--- config.mk ---
export PLATFORM = asap7
export DESIGN_NAME = axis_packetizer_flat
export DESIGN_NICKNAME = d
export VERILOG_FILES = /design/src/rtl/axis_packetizer_if.sv /design/src/rtl/axis_packetizer.sv /design/src/flat_wrapper.sv
export SDC_FILE = /design/constraint.sdc
export NUM_CORES = 1
export LEC_CHECK = 0
export ABC_AREA = 1
export BUFFER_PORTS_ARGS = -buffer_cell BUFx4_ASAP7_75t_R
export CORE_ASPECT_RATIO = 2
export CORE_MARGIN = 1
export CORE_UTILIZATION = 45
export CORNER = BC
export DETAILED_ROUTE_END_ITERATION = 16
export PLACE_DENSITY = 0.83
export SLEW_MARGIN = 20
export SYNTH_ARGS = -nofsm -noshare
export SYNTH_HDL_FRONTEND = slang
export SYNTH_SLANG_ARGS = --single-unit
--- constraint.sdc ---
# times in ps, capacitances in fF
create_clock -name aclk -period 241 [get_ports aclk]
set_input_delay 0 -clock aclk [delete_from_list [all_inputs] [get_ports aclk]]
set_output_delay 0 -clock aclk [all_outputs]
set_load 5 [all_outputs]
--- src/rtl/axis_packetizer_if.sv ---
// AXI4-Stream link bundle: master drives data/valid/last, slave returns ready.
// Purely structural; no latency and no state.
interface axis_packetizer_if #(
  parameter int DATA_W = 32
);
  logic [DATA_W-1:0] tdata;
  logic              tvalid;
  logic              tready;
  logic              tlast;

  modport master (output tdata, output tvalid, output tlast, input tready);
  modport slave  (input tdata, input tvalid, output tready);
endinterface

--- src/rtl/axis_packetizer.sv ---
// Frames an unframed AXIS stream into cfg_data+1 word packets and counts them; 1-cycle registered
// output, s_axis ready drops whenever the output register is full and stalled.
module axis_packetizer #(
  parameter int AXIS_TDATA_WIDTH = 32,
  parameter int CNTR_WIDTH       = 16
) (
  input  logic                  aclk,
  input  logic                  areset,
  input  logic                  enable,
  input  logic [CNTR_WIDTH-1:0] cfg_data,
  output logic [31:0]           sts_data,
  axis_packetizer_if.slave      s_axis,
  axis_packetizer_if.master     m_axis
);
  typedef enum logic {IDLE = 1'b0, RUN = 1'b1} state_e;

  state_e                      state_q, state_d;
  logic [CNTR_WIDTH-1:0]       cnt_q, cnt_d;
  logic [CNTR_WIDTH-1:0]       len_q, len_d;
  logic [31:0]                 sts_q, sts_d;
  logic [AXIS_TDATA_WIDTH-1:0] tdata_q, tdata_d;
  logic                        tvalid_q, tvalid_d;
  logic                        tlast_q, tlast_d;

  logic s_rdy;
  logic accept;
  logic at_last;

  // Counter never exceeds the latched length, so an exact compare closes the packet.
  assign at_last = (cnt_q == len_q);
  assign s_rdy   = (state_q == RUN) && (enable || (cnt_q != '0)) && (!tvalid_q || m_axis.tready);
  assign accept  = s_axis.tvalid && s_rdy;

  always_ff @(posedge aclk or posedge areset) begin
    if (areset) begin
      state_q <= IDLE;
    end else begin
      state_q <= state_d;
    end
  end

  always_comb begin
    state_d = state_q;
    case (state_q)
      IDLE: if (enable) state_d = RUN;
      RUN: begin
        if (!enable && ((cnt_q == '0) || (accept && at_last))) state_d = IDLE;
      end
      default: state_d = IDLE;
    endcase
  end

  always_comb begin
    cnt_d    = cnt_q;
    len_d    = len_q;
    sts_d    = sts_q;
    tdata_d  = tdata_q;
    tvalid_d = tvalid_q;
    tlast_d  = tlast_q;
    if ((state_q == IDLE) && enable) begin
      len_d = cfg_data;
      cnt_d = '0;
    end
    if (accept) begin
      tdata_d  = s_axis.tdata;
      tvalid_d = 1'b1;
      tlast_d  = at_last;
      if (at_last) begin
        cnt_d = '0;
        sts_d = sts_q + 32'd1;
        len_d = cfg_data;
      end else begin
        cnt_d = cnt_q + 1'b1;
      end
    end else if (m_axis.tready) begin
      tvalid_d = 1'b0;
    end
  end

  always_ff @(posedge aclk or posedge areset) begin
    if (areset) begin
      cnt_q    <= '0;
      len_q    <= '0;
      sts_q    <= '0;
      tdata_q  <= '0;
      tvalid_q <= 1'b0;
      tlast_q  <= 1'b0;
    end else begin
      cnt_q    <= cnt_d;
      len_q    <= len_d;
      sts_q    <= sts_d;
      tdata_q  <= tdata_d;
      tvalid_q <= tvalid_d;
      tlast_q  <= tlast_d;
    end
  end

  assign s_axis.tready = s_rdy;
  assign m_axis.tdata  = tdata_q;
  assign m_axis.tvalid = tvalid_q;
  assign m_axis.tlast  = tlast_q;
  assign sts_data      = sts_q;
endmodule

--- src/flat_wrapper.sv ---
// flat-port wrapper written by rule: the top's interface ports become plain ports
module axis_packetizer_flat 
#(
  parameter int AXIS_TDATA_WIDTH = 32,
  parameter int CNTR_WIDTH       = 16
)
  (aclk, areset, enable, cfg_data, sts_data, s_axis_tdata, s_axis_tvalid, s_axis_tready, m_axis_tdata, m_axis_tvalid, m_axis_tlast, m_axis_tready);
  axis_packetizer_if #(.DATA_W((32))) s_axis_i ();
  axis_packetizer_if #(.DATA_W((32))) m_axis_i ();
  input  logic aclk;
  input  logic areset;
  input  logic enable;
  input  logic [CNTR_WIDTH-1:0] cfg_data;
  output logic [31:0] sts_data;
  input wire logic [$bits(s_axis_i.tdata)-1:0] s_axis_tdata;
  input wire logic [$bits(s_axis_i.tvalid)-1:0] s_axis_tvalid;
  output wire logic [$bits(s_axis_i.tready)-1:0] s_axis_tready;
  output wire logic [$bits(m_axis_i.tdata)-1:0] m_axis_tdata;
  output wire logic [$bits(m_axis_i.tvalid)-1:0] m_axis_tvalid;
  output wire logic [$bits(m_axis_i.tlast)-1:0] m_axis_tlast;
  input wire logic [$bits(m_axis_i.tready)-1:0] m_axis_tready;
  assign s_axis_i.tdata = s_axis_tdata;
  assign s_axis_i.tvalid = s_axis_tvalid;
  assign s_axis_tready = s_axis_i.tready;
  assign m_axis_tdata = m_axis_i.tdata;
  assign m_axis_tvalid = m_axis_i.tvalid;
  assign m_axis_tlast = m_axis_i.tlast;
  assign m_axis_i.tready = m_axis_tready;
  axis_packetizer #(.AXIS_TDATA_WIDTH(AXIS_TDATA_WIDTH), .CNTR_WIDTH(CNTR_WIDTH)) u_core (.aclk(aclk), .areset(areset), .enable(enable), .cfg_data(cfg_data), .sts_data(sts_data), .s_axis(s_axis_i), .m_axis(m_axis_i));
endmodule
Word level (Yosys, flattened, before mapping)
Cells that the tools add are included.
W data, S select, Z words.
- bits in registers: 99
- bits of input ports: 53
- output and inout bits: 67
- word-level logic and storage cells: 38
- add/sub/neg operators: 2
- equal/unequal tests: 1
- muxes and demuxes: 11
- bitwise logic cells: 1
- reduce and logical (&&, ||, !) cells: 16
- operators by type and width (cell ; number):
    $mux W16 ; 6
    $add A32 B1 Y32 const B ; 1
    $add A16 B1 Y16 const B ; 1
    $eq A16 B16 Y1 ; 1
    $logic_not A16 Y1 ; 1
    $reduce_bool A16 Y1 ; 1
    $logic_and A1 B1 Y1 ; 6
    $mux W1 ; 4
    $reduce_bool A2 Y1 ; 2
    $logic_or A1 B1 Y1 ; 3
    $logic_not A1 Y1 ; 2
    $pmux W1 S2 ; 1
    $reduce_and A2 Y1 ; 1
    $not A1 Y1 ; 1

Logic depth before layout (Yosys ltp)
Gate-level depths: netlist (run 1).
- word-level depth: 10
- depth in mapped cells: 12
- mapped depth without buffers: 10

Worst setup path before layout (run 1)
No wires, ideal clock.
- kind: register to register
- start point: register u_core.cnt_q[0]
- end point: register u_core.sts_q[25] (netlist: u_core.sts_data[25])
- arrival: 225.8 ps
- data required time: 226.3 ps
- setup slack: 0.5 ps
- stages on the path, launching flop included: 11
- path buffers: 0
- period minus slack after synthesis: 240.5 ps
- cells stage by stage: DFFASRHQNx1 > NAND2x1 > NOR2x1 > NAND2x1 > NOR2x1 > AOI21x1 > NAND2x2 > NOR2x2 > INVx2 > NOR2x1 > XOR2x2
- longest elaborated chain between the ends: 6
- RTL lines (what ; RTL line ; text):
    start: declaration ; axis_packetizer.sv:18 ; logic [CNTR_WIDTH-1:0] cnt_q, cnt_d;
    start signal: assignment ; axis_packetizer.sv:89 ; cnt_q <= cnt_d;
    $reduce_bool A16 Y1 ; axis_packetizer.sv:31 ; assign s_rdy = (state_q == RUN) && (enable || (cnt_q != '0)) && (!tvalid_q || m_axis.tready);
    $logic_or A1 B1 Y1 ; axis_packetizer.sv:31 ;
    $logic_and A1 B1 Y1 (2 in series) ; axis_packetizer.sv:31 ;
    $logic_and A1 B1 Y1 ; axis_packetizer.sv:32 ; assign accept = s_axis.tvalid && s_rdy;
    $reduce_and A2 Y1 (no source line) (*) ; - ;
    end signal: assignment ; axis_packetizer.sv:91 ; sts_q <= sts_d;
    end: declaration ; axis_packetizer.sv:20 ; logic [31:0] sts_q, sts_d;
Mark *: on every way between the ends. The rest lies on a longest branch, timed or not.
A chain may end at the register's enable or synchronous reset.

Final worst setup path (run 1)
- start point: register u_core.cnt_q[8]
- end point: register u_core.sts_q[18] (netlist: u_core.sts_data[18])
The elaborated chain is that of the path after synthesis.

==> impl_metrics.yaml, run 1 <==
status:
  run_status: "completed"
cts:
  numCtsBuffers: 9
  cts-root-to-sink-buffers: 2
  path_clk_slew_ps: 24
  h-tree-depth: 3
  clk_root_buffer_cell: "BUFx4_ASAP7_75t_R"
  cts_tree: "done"
  skew_pair_late_insertion_delay_ps: 51
  tritoncts_num_sinks: 99
hold_path:
  timing.hold.worst.class: "in -> reg"
  min_from: "enable"
  min_delay_worst_endpoint: "u_core.state_q$_DFF_PP0_"
  min_path_cells: 5
cells_and_area:
  commonest_non_fill_non_tap_cells_in_the_layout: "BUFx2_ASAP7_75t_R (169), BUFx4_ASAP7_75t_R (127), DFFASRHQNx1_ASAP7_75t_R (99), TIEHIx1_ASAP7_75t_R (99), INVx1_ASAP7_75t_R (87)"
  synth_to_final_area_change_pct: 45.7
  layout.nets: 1020
  post_layout_nonfiller_instances: 1110
  layout-drive-gt1-share_pct: 43.2
  mostFrequentLayoutCell: "BUFx2_ASAP7_75t_R"
  antennaDiodeCount: 0
  fill_cells: 772
power_and_ir_drop:
  total_leakage_power_uw: 0.0644
  vdd_drop_max_v: 0.00874
  power.density_cell_area_mw_per_mm2: 24000
floorplan:
  die_width_microns: 11.4
  die_height_microns: 20.9
  placeableCoreArea_sq_um: 175
  die_area_sq_um: 239
  pin_count: 120
  row_count: 69
  floorplan.initialDensity_pct: 45.8
timing:
  final-max-slew-violation-count: 0
  post-route-min-period_ps: 236
  fmax_ghz: 4.24
  crit_share_post_route_pct: 97.9
  hold_violations: 0
  timing.slew.headroom_pct: 34.3
  fin_tns_setup_ps: 0
  worstMarginPinSlew_ps: 210
  timing.clock.skew_ps: 4.69
  grt_setup_unrepaired: "true"
  setup_viol: 0
flow_run:
  max_cap_violations: 0
logic_synthesis:
  yosysWarnings: 1
  synthSimpleGateAreaFrac_pct: 23.6
  synthesized_area_fraction_occupied_by_adder_cells_pct: 0
  syn_area_per_cell_sq_um: 0.144
  yosys_register_bits: 99
  yosysUniqueCellTypes: 29
  synth_comb_area_leader: "simple AND/OR/NAND/NOR gates"
  post_synth_instance_area_sq_um: 80.2
  synth_sequential_area_ratio_pct: 46.8
  synth_compound_area_share_pct: 11.6
  synthCells: 557
  synth_xor_xnor_area_share_pct: 10.4
worst_setup_path:
  launch_point_of_the_worst_reg_to_reg_path: "u_core.cnt_q[8]$_DFFE_PP0P_"
  worst-endpoint-arrival_ps: 274
  critical_path.reg2reg.endpoint: "u_core.sts_data[18]$_DFFE_PP0P_"
  slowest_stage: "DFFASRHQNx1_ASAP7_75t_R"
  regToRegSetupSlack_ps: 5
  rr_worst_depth: 9
  worstSetupPathType: "reg -> reg"
  critPathLaunchType: "register"
  cp_max_fo: 37
  required_ps: 279
  worst_setup_path_end_kind: "register"
  crit_path_cell_trace: "NAND2x1, NOR2x1, NAND2x1, NOR2x1, AOI21x1, NAND2x2, BUFx10, NOR3x2, XOR2x2"
  crit_path_max_incr_delay_ps: 57
global_routing:
  global_route.usage.total_pct: 9.84
  grt-ovfl-total: 0
  grt_start_max_net_pins: 100
  global_route_wire_length_before_repair_mm: 3.06
  via_count_of_the_first_global_routing_pass: 6307
routing:
  m2_length_microns: 591
  routed_via_density: 5.78
  drc: 0
  route.m4.wl_microns: 138
  ant_nets: 0
  drt-pass1-iter-count: 4
  drt_iter0_drc: 140
  detail_route.wl_per_cell_microns: 1.68
  route.final.wire_length_mm: 1.86
  m3_layer_wire_length_in_the_routed_design_mm: 1.07
  vias: 6411
placement:
  gp_routability_congestion: 0.563
  port_buffers: 119
  hpwl_mm: 1.27
  placed_cells: 916
[Yosys cell counts]
master,count,area share [%]
DFFASRHQNx1_ASAP7_75t_R,99,47
INVx1_ASAP7_75t_R,89,4.9
NOR2x1_ASAP7_75t_R,69,7.5
XOR2x2_ASAP7_75t_R,49,9.8
AO21x1_ASAP7_75t_R,48,5.2
AND3x1_ASAP7_75t_R,46,5.0
NAND2x1_ASAP7_75t_R,42,4.6
AOI21x1_ASAP7_75t_R,20,2.9
AND2x2_ASAP7_75t_R,16,1.7
BUFx2_ASAP7_75t_R,12,1.1
OAI21x1_ASAP7_75t_R,11,1.6
NAND3x1_ASAP7_75t_R,10,2.0
BUFx3_ASAP7_75t_R,6,0.65
OAI22x1_ASAP7_75t_R,6,1.1
BUFx4f_ASAP7_75t_R,5,0.73
AO22x1_ASAP7_75t_R,4,0.65
NOR3x1_ASAP7_75t_R,4,0.80
OR4x1_ASAP7_75t_R,4,0.51
XNOR2x2_ASAP7_75t_R,3,0.60
AND4x1_ASAP7_75t_R,2,0.25
INVx2_ASAP7_75t_R,2,0.15
NAND2x2_ASAP7_75t_R,2,0.36
NOR2x2_ASAP7_75t_R,2,0.36
AND5x1_ASAP7_75t_R,1,0.15
INVx4_ASAP7_75t_R,1,0.11
OA21x2_ASAP7_75t_R,1,0.13
OR2x2_ASAP7_75t_R,1,0.11
OR5x1_ASAP7_75t_R,1,0.15
TIEHIx1_ASAP7_75t_R,1,0.055
[cell families after synthesis]
kind of cell | after synthesis
buf+inv | 115
compound gates | 90
xor+xnor | 52
flops | 99
other cells | 1
simple gates | 200
[critical path: cells and delay by family (launching register included)]
family | cells | cell delay [ps]
buffers and inverters | 1 | 25
XOR/XNOR | 1 | 28
AND/OR/NAND/NOR | 6 | 83
AO/OA/AOI/OAI | 1 | 18
flip-flops | 1 | 57
[repair_timing]
action / CTS / global route
hold buffers: 167 / 2
endpoints found under the hold margin: 149 / 16
gates resized for setup: 0 / 7
setup endpoints to repair: 0 / 25
setup buffers: 0 / 9
[state kept, by name, summed over array words and instances (netlist names)]
signal                count
u_core.sts_data          32
u_core.state_q            1
u_core.m_axis.tvalid      1
u_core.cnt_q             16
u_core.m_axis.tdata      32
u_core.len_q             16
u_core.m_axis.tlast       1
[stage by stage]
| step | power (uW) | utilization (%) | setup WS [ps] | cell area, sq um | hold WS, ps |
|---|---|---|---|---|---|
| CTS | 2770 | 66.0 | 0.646 | 116 | 0.163 |
| detailed placement | 2310 | 58.0 | 6.03 | 101 | 19.4 |
| global route | 2890 | 66.8 | 0.221 | 117 | 1.90 |
| global placement | 2300 | 58.0 | 7.70 | 101 | 19.2 |
| floorplan | 1960 | - | 0.497 | 84.5 | 1.31 |
| finish | 2800 | 66.8 | 5.03 | 117 | 4.58 |
[worst max-delay path by stage]
stage                                start                         endpoint  slack [ps]  cells past startpoint
5_1_grt        u_core.cnt_q[2]$_DFFE_PP0P_       u_core.len_q[15]$_DFF_PP0_         0.2                     10
4_1_cts        u_core.cnt_q[8]$_DFFE_PP0P_                    s_axis_tready         0.6                      7
3_3_place_gp   u_core.cnt_q[8]$_DFFE_PP0P_  u_core.sts_data[18]$_DFFE_PP0P_           8                      9
2_1_floorplan  u_core.cnt_q[0]$_DFFE_PP0P_  u_core.sts_data[25]$_DFFE_PP0P_         0.5                     10
6_report       u_core.cnt_q[8]$_DFFE_PP0P_  u_core.sts_data[18]$_DFFE_PP0P_           5                      9
3_5_place_dp   u_core.cnt_q[8]$_DFFE_PP0P_  u_core.sts_data[18]$_DFFE_PP0P_           6                      9
[area by class of cell]
| cell class | count | area (sq um) | share of cell area, % |
|---|---|---|---|
| multi-input cells | 342 | 36.7 | 31.4 |
| tie cells | 99 | 4.33 | 3.70 |
| repair buffers | 324 | 28.3 | 24.2 |
| well taps | 138 | 4.02 | 3.44 |
| flip-flops and latches | 99 | 37.5 | 32.1 |
| clock inverters | 6 | 0.773 | 0.661 |
| clock buffers | 10 | 1.15 | 0.985 |
| inverters | 92 | 4.13 | 3.53 |
[per-layer routing]
layer | up-vias | GRT usage, % | share of wire, %
M7 | - | 0 | 0
M6 | 0 | 0 | 0
M5 | 0 | 2.92 | 3.3
M4 | 66 | 2.34 | 7.4
M3 | 371 | 23.5 | 57
M2 | 3518 | 18.5 | 32
M1 | 2456 | - | -
[power breakdown]
part | switching [uW] | internal (uW) | leakage (uW)
registers | 125 | 815 | 0.0115
clock network | 225 | 136 | 0.00134
logic | 767 | 737 | 0.0515
Note: power is estimated with default switching activity, not from simulation.
==> run 2: changes to the inputs <==
--- a/config.mk
+++ b/config.mk
@@ -9,10 +9,11 @@
 export BUFFER_PORTS_ARGS = -buffer_cell BUFx4_ASAP7_75t_R
 export CORE_ASPECT_RATIO = 2
 export CORE_MARGIN = 1
-export CORE_UTILIZATION = 45
+export CORE_UTILIZATION = 51
 export CORNER = BC
 export DETAILED_ROUTE_END_ITERATION = 16
-export PLACE_DENSITY = 0.83
+export PLACE_DENSITY = 0.9
+export SETUP_SLACK_MARGIN = 10.0
 export SLEW_MARGIN = 20
 export SYNTH_ARGS = -nofsm -noshare
 export SYNTH_HDL_FRONTEND = slang
==> run 2 against run 1 <==
Compared with the run above:
- the run now ends with setup timing unresolved
- sequential share of layout area down 0.77 points
- design area rose by 2.4%
- non-clock buffer count is 22 higher
- power grew 4.1%
- largest cell class unchanged
- clock skew rose by 0.79 ps
- sequential cell count unchanged
==> impl_metrics.yaml, run 2 (synthesis results as in run 1) <==
cells_and_area:
  multi_input_comb_area_sq_um: 37.4
  layout.nets: 1042
  post-route-cell-area_sq_um: 120
  antennaDiodeCount: 0
  post_layout_nonfiller_instances: 1124
  synth_to_final_area_change_pct: 49.3
  register_area_sq_um: 37.5
  layout-drive-gt1-share_pct: 45.6
  commonest_non_fill_non_tap_cells_in_the_layout: "BUFx2_ASAP7_75t_R (161), BUFx4_ASAP7_75t_R (127), DFFASRHQNx1_ASAP7_75t_R (99), TIEHIx1_ASAP7_75t_R (99), INVx1_ASAP7_75t_R (88)"
  fill_cells: 507
  mostFrequentLayoutCell: "BUFx2_ASAP7_75t_R"
placement:
  hpwl_mm: 1.32
  port_buffers: 119
  placed_cells: 910
  pre_cts_ws_ps: 11.0
  postPlaceCellArea_sq_um: 101
  gp_routability_congestion: 0.571
power_and_ir_drop:
  total_leakage_power_uw: 0.0692
  power.density_cell_area_mw_per_mm2: 24400
  vdd_drop_max_v: 0.00835
  design_power_total_uw: 2920
routing:
  drt-pass1-iter-count: 4
  vias: 6929
  detail_route.wl_per_cell_microns: 2.05
  ant_nets: 0
  routed_via_density: 6.16
  drt_iter0_drc: 141
  route.final.wire_length_mm: 2.31
  drc: 0
timing:
  post-route-min-period_ps: 244
  timing.clock.skew_ps: 5.48
  crit_share_post_route_pct: 101
  grt_setup_unrepaired: "true"
  hold_violations: 0
  setup_viol: 4
  fin_tns_setup_ps: -5.66
  setup_ws_ps: -2.79
  timing.slew.headroom_pct: 59.4
  final-max-slew-violation-count: 0
  fmax_ghz: 4.10
  worstMarginPinSlew_ps: 130
global_routing:
  global_route.usage.total_pct: 12.4
  grt_start_max_net_pins: 45
  grtUsagem3_pct: 30.5
  layer_carrying_the_most_global_route_usage: "M3"
  grt_use_m2_pct: 22.5
  via_count_of_the_first_global_routing_pass: 6638
  global_route_wire_length_before_repair_mm: 3.38
  use_m4_pct: 2.65
  grt-ovfl-total: 0
cts:
  numCtsBuffers: 9
  cts-root-to-sink-buffers: 2
  h-tree-depth: 3
  clk_root_buffer_cell: "BUFx4_ASAP7_75t_R"
  tritoncts_num_sinks: 99
  path_clk_slew_ps: 22
  cts_tree: "done"
  skew_pair_late_insertion_delay_ps: 52
floorplan:
  die_height_microns: 19.7
  row_count: 65
  die_width_microns: 10.9
  placeableCoreArea_sq_um: 154
  floorplan.initialDensity_pct: 51.9
  die_area_sq_um: 214
  pin_count: 120
worst_setup_path:
  worst_setup_path_end_kind: "register"
  cp_max_fo: 7
  worstSetupPathType: "reg -> reg"
  slowest_stage: "DFFASRHQNx1_ASAP7_75t_R"
  crit_path_max_incr_delay_ps: 55
  timing.critical_path.buf_inv: 2
  critPathTopFamily: "simple AND/OR/NAND/NOR gates"
  critPathLaunchType: "register"
  worst-endpoint-arrival_ps: 282
  required_ps: 279
  crit_path_cell_trace: "NAND2x1, NOR2x1, NAND2x1, NOR2x1, AOI21x1, NAND2x2, NOR2x2, NOR2x2, BUFx2, BUFx3, AOI21x1"
status:
  violations_in_the_final_reports: "setup timing"
  run_status: "complete, but fails checks"
flow_run:
  max_cap_violations: 0
hold_path:
  timing.hold.worst.class: "in -> reg"
run 2: final timing paths:
check                                                          end  slack [ps]                        start  cells past startpoint
worst min register to register          u_core.len_q[13]$_DFF_PP0_          42   u_core.len_q[13]$_DFF_PP0_                      1
worst max register to register           u_core.len_q[5]$_DFF_PP0_          -3  u_core.cnt_q[3]$_DFFE_PP0P_                     11
max in group asynchronous          u_core.sts_data[27]$_DFFE_PP0P_         193                       areset                      5
worst max-delay path                     u_core.len_q[5]$_DFF_PP0_          -3  u_core.cnt_q[3]$_DFFE_PP0P_                     11
min in group asynchronous       u_core.m_axis.tdata[8]$_DFFE_PP0P_           3                       areset                      5
worst min-delay path                    u_core.len_q[15]$_DFF_PP0_           1                 cfg_data[15]                      6
run 2: power breakdown:
part	switching (uW)	internal (uW)	leakage, uW
Clock	225	128	0.00120
Combinational	830	800	0.0565
Sequential	124	814	0.0115
Total	1180	1740	0.0692
run 2: through the flow:
stage               hold WS, ps  utilization [%]
floorplan                  1.31                -
global placement           15.1             65.7
detailed placement         15.3             65.7
CTS                      0.0186             75.6
global route             0.0581             77.5
finish                     1.27             77.5
run 2: layer usage:
layer	part of all wire, %	routed length (microns)	vias up
M1	-	-	2500
M2	27	630	3722
M3	60	1370	620
M4	10	230	87
M5	3.1	72	0
M6	0	0	0
M7	0	0	-
run 2: final cells by class:
type	instances	share of cell area [%]
Sequential cell	99	31.3
Multi-Input combinational cell	342	31.2
Timing Repair Buffer	346	25.7
Tie cell	99	3.62
Inverter	92	3.47
Tap cell	130	3.17
Clock buffer	11	0.974
Clock inverter	5	0.536
run 2: worst register-to-register path: stages (launching register included):
cell and delay, ps:
DFFASRHQNx1_ASAP7_75t_R 55, NAND2x1_ASAP7_75t_R 18, NOR2x1_ASAP7_75t_R 13, NAND2x1_ASAP7_75t_R 11, NOR2x1_ASAP7_75t_R 14, AOI21x1_ASAP7_75t_R 16, NAND2x2_ASAP7_75t_R 11, NOR2x2_ASAP7_75t_R 20
NOR2x2_ASAP7_75t_R 20, BUFx2_ASAP7_75t_R 27, BUFx3_ASAP7_75t_R 19, AOI21x1_ASAP7_75t_R 9
run 2: timing repair:
action                                  CTS  global route
pin swaps                                 6            15
endpoints found under the setup margin   19            86
hold buffers                            157             2
setup buffers                            21            16
gates resized for setup                   6            24
hold endpoints to repair                 64             2
cloned                                    1             1
